[src/rtl/multicycle_ctrl_pkg.sv]
// Shared encodings for the multicycle MIPS control unit: state codes, opcode/funct
// values and datapath mux/ALU selects.
package multicycle_ctrl_pkg;

    typedef logic [4:0] state_t;

    localparam state_t S_RESET    = 5'd0;
    localparam state_t S_FETCH    = 5'd1;
    localparam state_t S_FETCH_WB = 5'd2;
    localparam state_t S_DECODE   = 5'd3;
    localparam state_t S_EXEC_R   = 5'd4;
    localparam state_t S_WB_R     = 5'd5;
    localparam state_t S_EXEC_I   = 5'd6;
    localparam state_t S_WB_I     = 5'd7;
    localparam state_t S_ADDR     = 5'd8;
    localparam state_t S_MEM_RD   = 5'd9;
    localparam state_t S_WB_LW    = 5'd10;
    localparam state_t S_MEM_WR   = 5'd11;
    localparam state_t S_BRANCH   = 5'd12;
    localparam state_t S_JUMP     = 5'd13;
    localparam state_t S_ILLEGAL  = 5'd14;
    localparam state_t S_EXC_EPC  = 5'd15;
    localparam state_t S_EXC_RD   = 5'd16;
    localparam state_t S_EXC_JMP  = 5'd17;

    localparam logic [5:0] OP_RTYPE = 6'h00;
    localparam logic [5:0] OP_J     = 6'h02;
    localparam logic [5:0] OP_BEQ   = 6'h04;
    localparam logic [5:0] OP_BNE   = 6'h05;
    localparam logic [5:0] OP_ADDI  = 6'h08;
    localparam logic [5:0] OP_LW    = 6'h23;
    localparam logic [5:0] OP_SW    = 6'h2B;

    localparam logic [5:0] FN_ADD = 6'h20;
    localparam logic [5:0] FN_SUB = 6'h22;
    localparam logic [5:0] FN_AND = 6'h24;

    localparam logic [2:0] ALU_PASS = 3'b000;
    localparam logic [2:0] ALU_ADD  = 3'b001;
    localparam logic [2:0] ALU_SUB  = 3'b010;
    localparam logic [2:0] ALU_AND  = 3'b011;

    localparam logic [1:0] SRCA_PC = 2'd0;
    localparam logic [1:0] SRCA_A  = 2'd1;

    localparam logic [1:0] SRCB_B      = 2'd0;
    localparam logic [1:0] SRCB_FOUR   = 2'd1;
    localparam logic [1:0] SRCB_IMM    = 2'd2;
    localparam logic [1:0] SRCB_IMM_SH = 2'd3;

    localparam logic [2:0] PCSRC_ALU    = 3'd0;
    localparam logic [2:0] PCSRC_ALUOUT = 3'd1;
    localparam logic [2:0] PCSRC_JUMP   = 3'd2;
    localparam logic [2:0] PCSRC_MDR    = 3'd3;

    localparam logic [2:0] MADDR_PC     = 3'b000;
    localparam logic [2:0] MADDR_ALUOUT = 3'b001;
    localparam logic [2:0] MADDR_EXC    = 3'b010;

    localparam logic [1:0] RWM_RT = 2'b00;
    localparam logic [1:0] RWM_RD = 2'b01;
    localparam logic [1:0] RWM_SP = 2'b10;
    localparam logic [1:0] RWM_RA = 2'b11;

    localparam logic [3:0] WDC_ALUOUT = 4'b0000;
    localparam logic [3:0] WDC_MDR    = 4'b0001;
    localparam logic [3:0] WDC_SP     = 4'b1010;

    localparam logic [7:0] SP_INIT    = 8'd227;
    localparam logic [7:0] EXC_VECTOR = 8'd255;

    function automatic logic is_rtype_fn(input logic [5:0] fn);
        return (fn == FN_ADD) || (fn == FN_SUB) || (fn == FN_AND);
    endfunction

endpackage

[src/rtl/multicycle_ctrl_mem_wait_timer.sv]
// Per-state cycle counter: clears whenever the FSM enters a new state and flags the
// last cycle of a MEM_WAIT-long memory access.
module mem_wait_timer
    import multicycle_ctrl_pkg::*;
#(
    parameter int MEM_WAIT = 3,
    parameter int CNT_W    = 2
) (
    input  logic             clk,
    input  logic             rst_n,
    input  logic             load,
    output logic [CNT_W-1:0] cnt,
    output logic             done
);

    logic [CNT_W-1:0] cnt_q, cnt_d;

    always_comb begin
        cnt_d = load ? '0 : cnt_q + CNT_W'(1);
    end

    always_ff @(posedge clk or negedge rst_n) begin
        if (!rst_n) cnt_q <= '0;
        else        cnt_q <= cnt_d;
    end

    assign cnt  = cnt_q;
    assign done = (cnt_q == CNT_W'(MEM_WAIT - 1));

endmodule

[src/rtl/multicycle_ctrl.sv]
// Moore FSM sequencing the multicycle MIPS datapath. Define MULTICYCLE_CTRL_EXC_EN to
// trap overflow and illegal opcodes through EPC and the exception vector.
module multicycle_ctrl
    import multicycle_ctrl_pkg::*;
#(
    parameter int MEM_WAIT = 3
) (
    input  logic       clk,
    input  logic       reset,
    input  logic       O,
    input  logic       LT,
    input  logic       GT,
    input  logic [5:0] OPCODE,
    input  logic [5:0] FUNCT,
    output logic       PCWrite,
    output logic       PCWriteCond_taken,
    output logic       MemWrite,
    output logic       MemRead,
    output logic       IRWrite,
    output logic       ALUOut_w,
    output logic       RegWrite,
    output logic       EPCWrite,
    output logic [1:0] ALUSrcA,
    output logic [1:0] ALUSrcB,
    output logic [1:0] RegWriteMUX,
    output logic [2:0] MuxAddr,
    output logic [2:0] ALUControl,
    output logic [2:0] PCSrc,
    output logic [3:0] WriteDataCtrl,
    output logic       rst_out
);

    localparam int CNT_W = $clog2(MEM_WAIT + 1);

    state_t           state_q, state_d;
    logic [CNT_W-1:0] cnt;
    logic             wait_done;
    logic             br_taken;
    logic             ovf;

    mem_wait_timer #(.MEM_WAIT(MEM_WAIT), .CNT_W(CNT_W)) u_timer (
        .clk   (clk),
        .rst_n (reset),
        .load  (state_d != state_q),
        .cnt   (cnt),
        .done  (wait_done)
    );

    assign br_taken = ((OPCODE == OP_BEQ) && !LT && !GT) ||
                      ((OPCODE == OP_BNE) && (LT || GT));

`ifdef MULTICYCLE_CTRL_EXC_EN
    // AND cannot overflow, so a stale O flag must not trap it.
    assign ovf = O && !((state_q == S_EXEC_R) && (FUNCT == FN_AND));
`else
    logic unused_o;
    assign unused_o = O;
    assign ovf      = 1'b0;
`endif

    always_comb begin
        state_d = state_q;
        case (state_q)
            S_RESET:    state_d = S_FETCH;
            S_FETCH:    if (wait_done) state_d = S_FETCH_WB;
            S_FETCH_WB: state_d = S_DECODE;
            S_DECODE: begin
                case (OPCODE)
                    OP_RTYPE:      state_d = is_rtype_fn(FUNCT) ? S_EXEC_R : S_ILLEGAL;
                    OP_ADDI:       state_d = S_EXEC_I;
                    OP_LW, OP_SW:  state_d = S_ADDR;
                    OP_BEQ, OP_BNE: state_d = S_BRANCH;
                    OP_J:          state_d = S_JUMP;
                    default:       state_d = S_ILLEGAL;
                endcase
            end
            S_EXEC_R:   state_d = ovf ? S_EXC_EPC : S_WB_R;
            S_EXEC_I:   state_d = ovf ? S_EXC_EPC : S_WB_I;
            // Effective address is held a second cycle before the access starts.
            S_ADDR:     if (cnt != '0) state_d = (OPCODE == OP_LW) ? S_MEM_RD : S_MEM_WR;
            S_MEM_RD:   if (wait_done) state_d = S_WB_LW;
`ifdef MULTICYCLE_CTRL_EXC_EN
            S_ILLEGAL:  state_d = S_EXC_EPC;
            S_EXC_EPC:  state_d = S_EXC_RD;
            S_EXC_RD:   if (wait_done) state_d = S_EXC_JMP;
            S_EXC_JMP:  state_d = S_FETCH;
`else
            S_ILLEGAL:  state_d = S_FETCH;
`endif
            S_WB_R, S_WB_I, S_WB_LW, S_MEM_WR, S_BRANCH, S_JUMP: state_d = S_FETCH;
            default:    state_d = S_RESET;
        endcase
    end

    always_ff @(posedge clk or negedge reset) begin
        if (!reset) state_q <= S_RESET;
        else        state_q <= state_d;
    end

    always_comb begin
        PCWrite           = 1'b0;
        PCWriteCond_taken = 1'b0;
        MemWrite          = 1'b0;
        MemRead           = 1'b0;
        IRWrite           = 1'b0;
        ALUOut_w          = 1'b0;
        RegWrite          = 1'b0;
        EPCWrite          = 1'b0;
        ALUSrcA           = SRCA_PC;
        ALUSrcB           = SRCB_B;
        RegWriteMUX       = RWM_RD;
        MuxAddr           = MADDR_PC;
        ALUControl        = ALU_PASS;
        PCSrc             = PCSRC_ALU;
        WriteDataCtrl     = WDC_ALUOUT;
        case (state_q)
            S_RESET: begin
                RegWrite = 1'b1; RegWriteMUX = RWM_SP; WriteDataCtrl = WDC_SP;
            end
            S_FETCH: begin
                MemRead = 1'b1; ALUSrcB = SRCB_FOUR; ALUControl = ALU_ADD;
            end
            S_FETCH_WB: begin
                PCWrite = 1'b1; IRWrite = 1'b1; ALUSrcB = SRCB_FOUR; ALUControl = ALU_ADD;
            end
            S_DECODE: begin
                ALUSrcB = SRCB_IMM_SH; ALUControl = ALU_ADD; ALUOut_w = 1'b1;
            end
            S_EXEC_R: begin
                ALUSrcA = SRCA_A; ALUOut_w = 1'b1;
                case (FUNCT)
                    FN_SUB:  ALUControl = ALU_SUB;
                    FN_AND:  ALUControl = ALU_AND;
                    default: ALUControl = ALU_ADD;
                endcase
            end
            S_WB_R:  RegWrite = 1'b1;
            S_EXEC_I, S_ADDR: begin
                ALUSrcA = SRCA_A; ALUSrcB = SRCB_IMM; ALUControl = ALU_ADD; ALUOut_w = 1'b1;
            end
            S_WB_I: begin
                RegWrite = 1'b1; RegWriteMUX = RWM_RT;
            end
            S_MEM_RD: begin
                MemRead = 1'b1; MuxAddr = MADDR_ALUOUT;
            end
            S_WB_LW: begin
                RegWrite = 1'b1; RegWriteMUX = RWM_RT; WriteDataCtrl = WDC_MDR;
            end
            S_MEM_WR: begin
                MemWrite = 1'b1; MuxAddr = MADDR_ALUOUT;
            end
            S_BRANCH: begin
                ALUSrcA = SRCA_A; ALUControl = ALU_SUB; PCSrc = PCSRC_ALUOUT;
                PCWrite = br_taken; PCWriteCond_taken = br_taken;
            end
            S_JUMP: begin
                PCWrite = 1'b1; PCSrc = PCSRC_JUMP;
            end
`ifdef MULTICYCLE_CTRL_EXC_EN
            S_EXC_EPC: begin
                EPCWrite = 1'b1; ALUSrcB = SRCB_FOUR; ALUControl = ALU_SUB;
            end
            S_EXC_RD: begin
                MemRead = 1'b1; MuxAddr = MADDR_EXC;
            end
            S_EXC_JMP: begin
                PCWrite = 1'b1; PCSrc = PCSRC_MDR;
            end
`endif
            default: ;
        endcase
        // Asserted reset kills every enable at once, aborting any write in flight.
        if (!reset) begin
            PCWrite = 1'b0; PCWriteCond_taken = 1'b0; MemWrite = 1'b0; MemRead = 1'b0;
            IRWrite = 1'b0; ALUOut_w = 1'b0; RegWrite = 1'b0; EPCWrite = 1'b0;
            ALUSrcA = '0; ALUSrcB = '0; RegWriteMUX = '0; MuxAddr = '0;
            ALUControl = '0; PCSrc = '0; WriteDataCtrl = '0;
        end
    end

    assign rst_out = !reset || (state_q == S_RESET);

endmodule

[config.mk]
export PLATFORM = ihp-sg13g2
export DESIGN_NAME = multicycle_ctrl
export DESIGN_NICKNAME = d
export VERILOG_FILES = /design/src/rtl/multicycle_ctrl_pkg.sv /design/src/rtl/multicycle_ctrl_mem_wait_timer.sv /design/src/rtl/multicycle_ctrl.sv
export SDC_FILE = /design/constraint.sdc
export NUM_CORES = 1
export LEC_CHECK = 0
export BUFFER_PORTS_ARGS = -buffer_cell sg13g2_buf_4
export CAP_MARGIN = 10
export CORE_AREA = 20 20 83 86
export DETAILED_ROUTE_END_ITERATION = 10
export DIE_AREA = 0 0 103 106
export PLACE_DENSITY = 0.7
export SYNTH_ARGS = -nofsm -noshare
export SYNTH_HDL_FRONTEND = slang
export SYNTH_SLANG_ARGS = --single-unit
[constraint.sdc]
create_clock -name clk -period 3.4 [get_ports clk]
set_clock_uncertainty 0.15 [all_clocks]
set_input_delay 0.51 -clock clk [delete_from_list [all_inputs] [get_ports clk]]
set_output_delay 0.51 -clock clk [all_outputs]
set_load 0.01 [all_outputs]
# Word-level counts from Yosys, hierarchy flattened
# Index checks and enable logic that the tools add are counted.
# classes
n_eq_ne,25
mux,37
addsub,1
reduce_logical,27
# ops
op,count
5-bit one-hot mux with 8 select lines,1
"5-bit by 4-bit equality test with 1-bit output, second input constant",7
"6-bit equality test, second input constant",5
"5-bit by 3-bit equality test with 1-bit output, second input constant",4
4-bit one-hot mux with 5 select lines,1
2-bit OR reduction,8
1-bit 2-to-1 mux,15
5-bit 2-to-1 mux,3
"6-bit by 3-bit equality test with 1-bit output, second input constant",2
2-bit one-hot mux with 2 select lines,3
2-bit one-hot mux with 3 select lines,2
4-bit OR reduction,3
"5-bit by 2-bit equality test with 1-bit output, second input constant",2
2-bit 2-to-1 mux,5
3-bit 2-to-1 mux,3
4-bit 2-to-1 mux,2
4-bit one-hot mux with 2 select lines,1
8-bit OR reduction,1
"6-bit by 2-bit equality test with 1-bit output, second input constant",1
"6-bit by 4-bit equality test with 1-bit output, second input constant",1
6-bit logical NOT,1
"5-bit by 1-bit equality test with 1-bit output, second input constant",1
5-bit logical NOT,1
1-bit logical OR,5
8 further kinds,12
# word_totals
wordCells,92
reg_bits,7

# Depth between registers and ports, before layout
# Gate-level depths: netlist of run 1.
# logic_depth
depth_word,8
mapped_depth,6

# Hierarchy
# A second synthesis of run 1 with hierarchy kept.
# hier_totals
cells_unflattened,141
area_unflattened_um2,1593.0
# by_module_without_submodules
module,area_each_um2,cells_each,instances,seq_area_each_um2
multicycle_ctrl,1456.9,135,1,196.0
mem_wait_timer,136.1,6,1,98.0

# Worst setup path after synthesis of run 1
# OpenSTA, ideal clock, no wires.
# synth_path
path_type,input-to-output
startpoint,input port OPCODE[4]
endpoint,output port PCWrite
arrival_time_ns,1.095
stages,5
setup_slack_ns,1.645
required_ns,2.740
cell_sequence,nor3_2 > nand4_1 > nor4_1 > nor2b_1 > nor2_1
# synth_between
elab_chain_len,6
# synth_lines
item,line,rtl
start: declaration,multicycle_ctrl.sv:13,"input logic [5:0] OPCODE,"
6-bit by 3-bit equality test with 1-bit output,multicycle_ctrl.sv:49,assign br_taken = ((OPCODE == OP_BEQ) && !LT && !GT) ||
1-bit logical AND (2 in a row),multicycle_ctrl.sv:49,
1-bit logical OR (*),multicycle_ctrl.sv:49,
1-bit one-hot mux with 2 select lines (*),multicycle_ctrl.sv:116,case (state_q)
1-bit 2-to-1 mux (*),multicycle_ctrl.sv:174,if (!reset) begin
end: declaration,multicycle_ctrl.sv:15,"output logic PCWrite,"
# Mark *: on every way between the ends. The rest lies on a longest branch, timed or not.

# Worst setup path after layout of run 1
# Same ends and word-level chain as after synthesis.

==> impl_metrics.yaml, run 1 <==
routing:
  vias: 1001
  wl_per_cell_um: 22.8
  viasPerCell: 5.72
  routed_wirelength_um: 3990
  dr.first_iter.drc_count: 58
  firstDrtPassIters: 5
  drc: 0
  ant_nets: 0
global_route:
  grt_antenna_before_repair: 0
  grt_use_metal2: 0.143
  grtUsagemetal3: 0.0780
  grt_overflow: 0
  grt_util_all_layers: 0.0532
  grt_pass1_wl_um: 6640
  grt_pass1_vias: 1062
  grt_max_degree: 9
  grt-busiest-layer: "Metal2"
  grt_util_metal4: 0.00184
sta:
  drv_fanout: 0
  max_freq_ghz: 0.501
  slew_headroom: 0.866
  fin_crit_ns: 1.99
  setup_tns_ns: 0
  rsz0062_at_grt: "no"
  setup_violations: 0
  period_share: 0.587
  drv_slew: 0
  hold_viol: 0
  max_slew.worst_pin.slew_ns: 0.337
finish:
  layoutNonFillerInstCount: 175
  diodes: 0
  fill_cells: 250
  syn_to_final_growth_pct: 33.9
  nets: 194
  drive_gt1_frac: 0.234
clock_network:
  ctsResizeCount: 0
  cts_root_buf: "buf_2"
  htreeDepth: 1
  clock_latency_ns: 0.14
  cts_tree: "done"
  cts_made_buffers: 3
  cts_max_path_buffers: 2
  cts.clk_slew.worst_paths_ns: 0.04
  cts_hold_buf: 0
  cts_num_sinks: 6
  postCtsSetupBuffers: 0
die:
  core_sq_um: 3770
  die_area_sq_um: 10900
  nWellTaps: 0
  num_rows: 16
  die_height_um: 106
  start_util: 0.395
  pin_count: 45
  die_w_um: 103
critical_path:
  r2r-start: "state_q[3]"
  ff2ff_path_depth: 6
  cp.depth: 7
  cp_top_family: "simple AND/OR/NAND/NOR gates"
  path_buf_inv: 2
  path_cells: "buf_4, nor3_2, nand4_1, nor4_1, nor2b_1, nor2_1, buf_4"
  arrival_ns: 1.33
  worst_path_largest_cell_delay_ns: 0.22
  critPathRequiredTime_ns: 2.74
  startpoint_type: "input port"
  worstPathMaxFanout: 5
  critPathKind: "input port to output pin"
  crit_start: "OPCODE[4]"
  r2r-end: "u_timer.cnt[1]"
  critPathSlowestCell: "nor4_1"
  crit_top_cell: "buf_4"
  r2r_slack_ns: 2.08
  critPathCaptureType: "output pin"
pwr:
  p_leak_uw: 0.118
  power_density_nw_per_um2: 250
  peakVddDrop_mv: 3.41
yosys:
  ys_warn_count: 1
  yosysSeqAreaShare: 0.197
  syn_avg_cell_area_sq_um: 10.9
  synth_top_area_cell: "dfrbpq_1"
  synth_cells: 137
  syn_area_sq_um: 1490
  synth_cell_type_count: 28
  ys.flop_type: "dfrbpq_1"
  synth_area_leaders: "dfrbpq_1 20%, nor2_1 8.8%, nand2_1 6.8%"
  ys_ff_latch: 6
  synth.top_cell.area_share: 0.197
run:
  maxCapViolCount: 0
min_path:
  hold_end: "u_timer.cnt[0]"
  min_from: "u_timer.cnt[0]"
  holdPathStages: 1
  worstHoldPathType: "flop to flop"
placement:
  place_hpwl_um: 3460
  dp.cells: 172
  port_buffers: 36
  gp_congestion: 0.559
status:
  outcome: "finished clean"
[layer usage]
| layer | vias up | routed length, um |
|---|---|---|
| Metal5 | - | 0 |
| Metal2 | 447 | 2210 |
| Metal4 | 0 | 84 |
| Metal1 | 535 | - |
| Metal3 | 19 | 1700 |
[flip-flops by register name, summed over array words and instances, names as in the netlist]
register and count:
state_q 4, u_timer.cnt 2
[through the flow]
step | hold WS, ns | cell area (sq um) | power, uW | util | setup WS, ns
after floorplan | 0.133 | 1530 | 371 | - | 1.64
after global placement | 0.155 | 1970 | 466 | 0.522 | 1.40
after detailed placement | 0.159 | 1970 | 470 | 0.522 | 1.40
after CTS | 0.172 | 2000 | 503 | 0.529 | 1.39
after global routing | 0.204 | 2000 | 546 | 0.529 | 1.31
final | 0.164 | 2000 | 500 | 0.529 | 1.41
[cell type report]
class | instances | area, sq um | share of cell area
clock buffers | 3 | 27.2 | 0.0136
multi-input cells | 105 | 989 | 0.495
inverters | 9 | 49.0 | 0.0245
flip-flops and latches | 6 | 294 | 0.147
repair buffers | 45 | 588 | 0.294
tie cells | 7 | 50.8 | 0.0254
[report_power, final]
group | internal, uW | switching, uW
clock | 17.2 | 13.4
sequential | 138 | 26.2
combinational | 138 | 167
total | 293 | 207
[Yosys cell counts, types with 2 or more instances]
cell type and number:
dfrbpq_1 6, nand3b_1 2, o21ai_1 7, and2_1 3, nand2_1 14, nand2b_1 5, a21o_1 3, nand4_1 3
nor2b_1 3, buf_2 2, a221oi_1 3, buf_8 2, buf_1 12, a21oi_1 11, xnor2_1 2, nor2_1 18
a22oi_1 2, or2_1 3, and3_1 2, nand3_1 7, nor3_1 8, nor4_1 5, inv_1 9
[placed cells by master (no fill, tap or decap), types with 5 or more instances in the layout]
master    Yosys  routed
nand2_1      14      14
a21oi_1      11      11
nand3_1       7       7
buf_1        12       9
tielo         1       7
o21ai_1       7       7
nor4_1        5       5
buf_4         0      36
nor3_1        8       8
inv_1         9       9
nor2_1       18      18
dfrbpq_1      6       6
nand2b_1      5       5
[worst max path at each step]
stage                    endpoint
detailed placement        PCWrite
global route        ALUControl[0]
floorplan                 PCWrite
finish                    PCWrite
CTS                       PCWrite
global placement          PCWrite
[logic make-up (layout without fill, tap and decap cells)]
logic type | after synthesis | count (layout) | share of synthesized area
other cells | 1 | 7 | 0.00487
compound gates | 26 | 26 | 0.179
simple gates | 76 | 76 | 0.455
buf+inv | 25 | 57 | 0.135
flops | 6 | 6 | 0.197
xor+xnor | 3 | 3 | 0.0292
Power figures use the tool's default switching activity.
==> run 2, diff against run 1 <==
- clock period: 3.4 -> 2.1 ns (I/O delays scaled with it)
==> run 2 against run 1 <==
Against the previous run:
- setup slack got worse by 0.99 ns
- core utilization rose by 0.19 points
- first-iteration DRC count rose by 3.4%
- die area did not move
- sequential share of layout area fell by 0.053 points
- sequential power rose by 57%
- global-route usage fell by 0.077 points
- combinational power rose by 64%
- clock-buffer cell count did not move
- wire length fell by 0.85%
- design area rose by 0.36%
- non-clock buffer count rose by 1
- critical path type is now flop to output pin
- critical endpoint unchanged
- highest routed layer is now Metal5
==> impl_metrics.yaml, run 2 (same netlist as run 1, synthesis figures left out) <==
critical_path:
  worst_path_largest_cell_delay_ns: 0.23
  critPathRequiredTime_ns: 1.63
  startpoint_type: "flop"
  worstPathMaxFanout: 7
  arrival_ns: 1.22
  crit_top_cell: "nor2_1"
  critPathCaptureType: "output pin"
  cp_top_family: "simple AND/OR/NAND/NOR gates"
  path_buf_inv: 1
  r2r-start: "state_q[2]"
  critPathKind: "flop to output pin"
  crit_start: "state_q[0]"
  critPathSlowestCell: "nor4_1"
  path_cells: "nor2_1, nand4_1, nor4_1, nor2b_1, nor2_1, buf_4"
pwr:
  p_int_uw: 476
  power_density_nw_per_um2: 404
  peakVddDrop_mv: 1.91
  p_leak_uw: 0.120
  comb_power_share: 0.619
  switchingPower_uw: 333
  p_seq_frac: 0.319
  clkPwrFrac: 0.062
  p_sw_frac: 0.411
sta:
  hold_viol: 0
  drv_slew: 0
  max_freq_ghz: 0.593
  setup_violations: 0
  fin_crit_ns: 1.69
  slew_headroom: 0.868
  setup_tns_ns: 0
  max_slew.worst_pin.slew_ns: 0.331
  fin_hold_ws_ns: 0.168
  drv_fanout: 0
  rsz0062_at_grt: "no"
  period_share: 0.803
die:
  die_w_um: 103
  core_sq_um: 3770
  pin_count: 45
  die_height_um: 106
  start_util: 0.395
  num_rows: 16
  die_area_sq_um: 10900
  nWellTaps: 0
clock_network:
  cts_max_path_buffers: 2
  postCtsSetupBuffers: 0
  cts_made_buffers: 3
  cts_tree: "done"
  cts_hold_buf: 0
  clock_latency_ns: 0.14
  cts.clk_slew.worst_paths_ns: 0.04
  ctsResizeCount: 0
  cts_num_sinks: 6
  htreeDepth: 1
  cts_root_buf: "buf_2"
routing:
  drc: 0
  ant_nets: 0
  firstDrtPassIters: 4
  viasPerCell: 5.75
  dr.first_iter.drc_count: 60
  routed_wirelength_um: 3960
  wl_per_cell_um: 22.5
  vias: 1012
finish:
  final_common_cell: "buf_4"
  drive_gt1_frac: 0.233
  layoutNonFillerInstCount: 176
  syn_to_final_growth_pct: 34.4
  top_register: "state_q"
  fill_cells: 237
  design_area_sq_um: 2000
  final_cell_mix: "36 x buf_4, 18 x nor2_1, 14 x nand2_1, 11 x a21oi_1, 10 x buf_1"
  nets: 195
  diodes: 0
  largest_reg_flops: 4
placement:
  dp.cells: 173
  gp_congestion: 0.563
  place_hpwl_um: 3430
  placedInstanceArea_sq_um: 1980
  port_buffers: 36
global_route:
  grt_antenna_before_repair: 0
  grt_overflow: 0
  grt_pass1_vias: 1048
  grt_util_all_layers: 0.0524
  grt_max_degree: 9
  grt_pass1_wl_um: 6520
run:
  maxCapViolCount: 0
min_path:
  worstHoldPathType: "flop to flop"
  min_from: "u_timer.cnt[0]"
status:
  outcome: "finished clean"
==> run 2: cell types whose count changed in the layout (fill, tap and decap cells not counted) <==
cell   change
buf_1      +1
==> run 2: worst paths after layout <==
kind                       slack (ns)  cells past startpoint        endpoint
hold reg to reg                  0.17                      1  u_timer.cnt[0]
hold / removal                   0.17                      1  u_timer.cnt[0]
setup / recovery                 0.41                      6         PCWrite
setup reg to reg                 0.75                      6  u_timer.cnt[1]
max in group asynchronous        1.33                      2      state_q[3]
min in group asynchronous        0.22                      1      state_q[0]
==> run 2: layout make-up <==
class / instances / area (sq um) / share of cell area
Tie cell: 7 / 50.8 / 0.0253
Timing Repair Buffer: 46 / 595 / 0.297
Sequential cell: 6 / 294 / 0.147
Multi-Input combinational cell: 105 / 989 / 0.493
Inverter: 9 / 49.0 / 0.0244
Clock buffer: 3 / 27.2 / 0.0136
==> run 2: power by group through the flow <==
stage               registers (uW)  clock network [uW]  logic (uW)
floorplan                      242                   0         359
global placement               261                   0         497
detailed placement             260                   0         501
CTS                            258                52.8         503
global route                   263                57.9         564
finish                         258                50.3         501
==> run 2: per-layer routing <==
layer,share of wire,global-route usage,routed length [um]
Metal2,0.55,0.138,2160
Metal3,0.43,0.0787,1700
Metal4,0.023,0.00184,91
Metal5,0.0015,0,6
==> run 2: stage by stage <==
| stage | setup slack (ns) | total power, uW | utilization |
|---|---|---|---|
| 6_report | 0.413 | 809 | 0.531 |
| 3_3_place_gp | 0.483 | 758 | 0.524 |
| 3_5_place_dp | 0.468 | 761 | 0.524 |
| 4_1_cts | 0.378 | 814 | 0.531 |
| 2_1_floorplan | 0.735 | 601 | - |
| 5_1_grt | 0.269 | 885 | 0.531 |
==> run 3, diff against run 2 <==
- ABC_AREA: unset -> 1
- PLACE_DENSITY: 0.7 -> 0.68
- clock period: 2.1 -> 1.7 ns (I/O delays scaled with it)
==> run 3 against run 2 <==
Against the previous run:
- design area down 2.8%
- combinational power up 13%
- first-iteration DRC count down 50%
- critical path depth up 1
- synthesized cell count unchanged
- wire length down 5.0%
- die area unchanged
- hold slack worse by 0.036 ns
- largest power group unchanged
- non-clock buffer count down 8
- flip-flop and latch count unchanged
- power up 21%
==> impl_metrics.yaml, run 3 <==
status:
  outcome: "finished clean"
yosys:
  yosysMostFrequentCell: "nor2_1"
  ys.flop_type: "dfrbpq_1"
  ys_warn_count: 1
  syn_avg_cell_area_sq_um: 10.3
  synth_area_leaders: "dfrbpq_1 21%, nor2_1 12%, nand2_1 12%"
  syn_area_sq_um: 1410
  yosysSeqAreaShare: 0.208
  yosys-top-cells-count: "24 x nor2_1, 23 x nand2_1, 13 x nor3_1, 10 x buf_1, 9 x inv_1"
  synth_cell_type_count: 23
  ys_ff_latch: 6
  synth_top_area_cell: "dfrbpq_1"
  synth.top_cell.area_share: 0.208
  synth_cells: 137
critical_path:
  critPathCaptureType: "output pin"
  path_cells: "inv_4, nor3_1, nand2_1, inv_1, nand3_1, nand3b_1, buf_4"
  arrival_ns: 1.17
  critPathRequiredTime_ns: 1.29
  worst_path_largest_cell_delay_ns: 0.31
  critPathKind: "flop to output pin"
  startpoint_type: "flop"
  worstPathMaxFanout: 8
  critPathSlowestCell: "dfrbpq_1"
finish:
  nets: 193
  syn_to_final_growth_pct: 37.9
  multi_input_area_sq_um: 936
  largest_reg_flops: 4
  final_cell_mix: "36 x buf_4, 24 x nor2_1, 23 x nand2_1, 13 x nor3_1, 9 x inv_1"
  ff_latch_area_sq_um: 294
  top_register: "state_q"
  layoutNonFillerInstCount: 174
  drive_gt1_frac: 0.351
  diodes: 0
  fill_cells: 254
  final_common_cell: "buf_4"
pwr:
  power_density_nw_per_um2: 503
  power_uw: 980
  peakVddDrop_mv: 3.22
  p_leak_uw: 0.123
die:
  die_area_sq_um: 10900
  pin_count: 45
  nWellTaps: 0
  die_height_um: 106
  start_util: 0.375
  core_sq_um: 3770
  num_rows: 16
  die_w_um: 103
sta:
  slew_headroom: 0.914
  rsz0062_at_grt: "no"
  drv_fanout: 0
  setup_tns_ns: 0
  fin_hold_ws_ns: 0.131
  period_share: 0.926
  max_freq_ghz: 0.636
  max_slew.worst_pin.slew_ns: 0.216
  setup_violations: 0
  drv_slew: 0
  hold_viol: 0
  fin_crit_ns: 1.57
global_route:
  grt_pass1_wl_um: 6050
  grt_overflow: 0
  grt_max_degree: 9
  grt_util_all_layers: 0.0500
  grt_pass1_vias: 961
  grt_antenna_before_repair: 0
routing:
  routed-wl-metal3_um: 1600
  viasPerCell: 5.31
  wl_metal4_um: 14
  firstDrtPassIters: 4
  drc: 0
  vias: 924
  routed_wirelength_um: 3760
  dr.first_iter.drc_count: 30
  ant_nets: 0
  wl_per_cell_um: 21.6
  drt-metal2-wl_um: 2130
placement:
  port_buffers: 36
  gp_congestion: 0.529
  place_hpwl_um: 3350
  dp.cells: 171
min_path:
  worstHoldPathType: "flop to flop"
clock_network:
  cts_tree: "done"
  cts_num_sinks: 6
  cts.clk_slew.worst_paths_ns: 0.04
  clock_latency_ns: 0.14
  cts_hold_buf: 0
  ctsResizeCount: 0
  cts_max_path_buffers: 2
  cts_made_buffers: 3
  postCtsSetupBuffers: 0
  cts_root_buf: "buf_2"
  htreeDepth: 1
run:
  maxCapViolCount: 0
-- run 3: worst max-delay path: cells and delay by family (launching register included) --
family	cells	cell delay, ns
buffers and inverters	3	0.23
DFF	1	0.31
and+or+nand+nor	4	0.48
-- run 3: logic make-up (layout without fill, tap and decap cells) --
group,after synthesis,after routing,synth area share
XOR/XNOR,2,2,0.0205
AND/OR/NAND/NOR,90,90,0.552
other,1,7,0.00513
buffers and inverters,25,56,0.125
AO/OA/AOI/OAI,13,13,0.0898
flip-flops,6,6,0.208
-- run 3: where the power goes --
group	switching [uW]	total [uW]	internal, uW
Combinational	311	568	257
Sequential	70.8	346	276
Clock	30.8	65.5	34.6
-- run 3: worst paths after layout --
path                                start             end  slack [ns]  depth (start not counted)
max                            state_q[2]   ALUControl[0]        0.13                          7
min                        u_timer.cnt[0]  u_timer.cnt[0]        0.13                          1
max reg2reg                    state_q[0]  u_timer.cnt[1]        0.44                          8
max in group asynchronous           reset      state_q[3]        1.01                          2
min reg2reg                u_timer.cnt[0]  u_timer.cnt[0]        0.13                          1
min in group asynchronous           reset      state_q[1]        0.15                          1
-- run 3: layout make-up --
| type | count | share of cell area |
|---|---|---|
| Tie cell | 7 | 0.0261 |
| Inverter | 15 | 0.0531 |
| Clock buffer | 3 | 0.0140 |
| Timing Repair Buffer | 38 | 0.276 |
| Sequential cell | 6 | 0.151 |
| Multi-Input combinational cell | 105 | 0.480 |
-- run 3: layer usage --
metal / vias to the layer above / global-route usage / share of wire
Metal5: - / 0 / 0.0027
Metal2: 412 / 0.137 / 0.57
Metal4: 3 / 0 / 0.0037
Metal1: 499 / - / -
Metal3: 10 / 0.0731 / 0.43
-- run 3: per-stage QoR --
stage / utilization / cell area (sq um) / worst slack, ns
final: 0.516 / 1950 / 0.127
after CTS: 0.516 / 1950 / 0.136
after detailed placement: 0.509 / 1920 / 0.302
after global placement: 0.509 / 1920 / 0.325
after floorplan: - / 1460 / 0.523
after global routing: 0.516 / 1950 / 0.00171
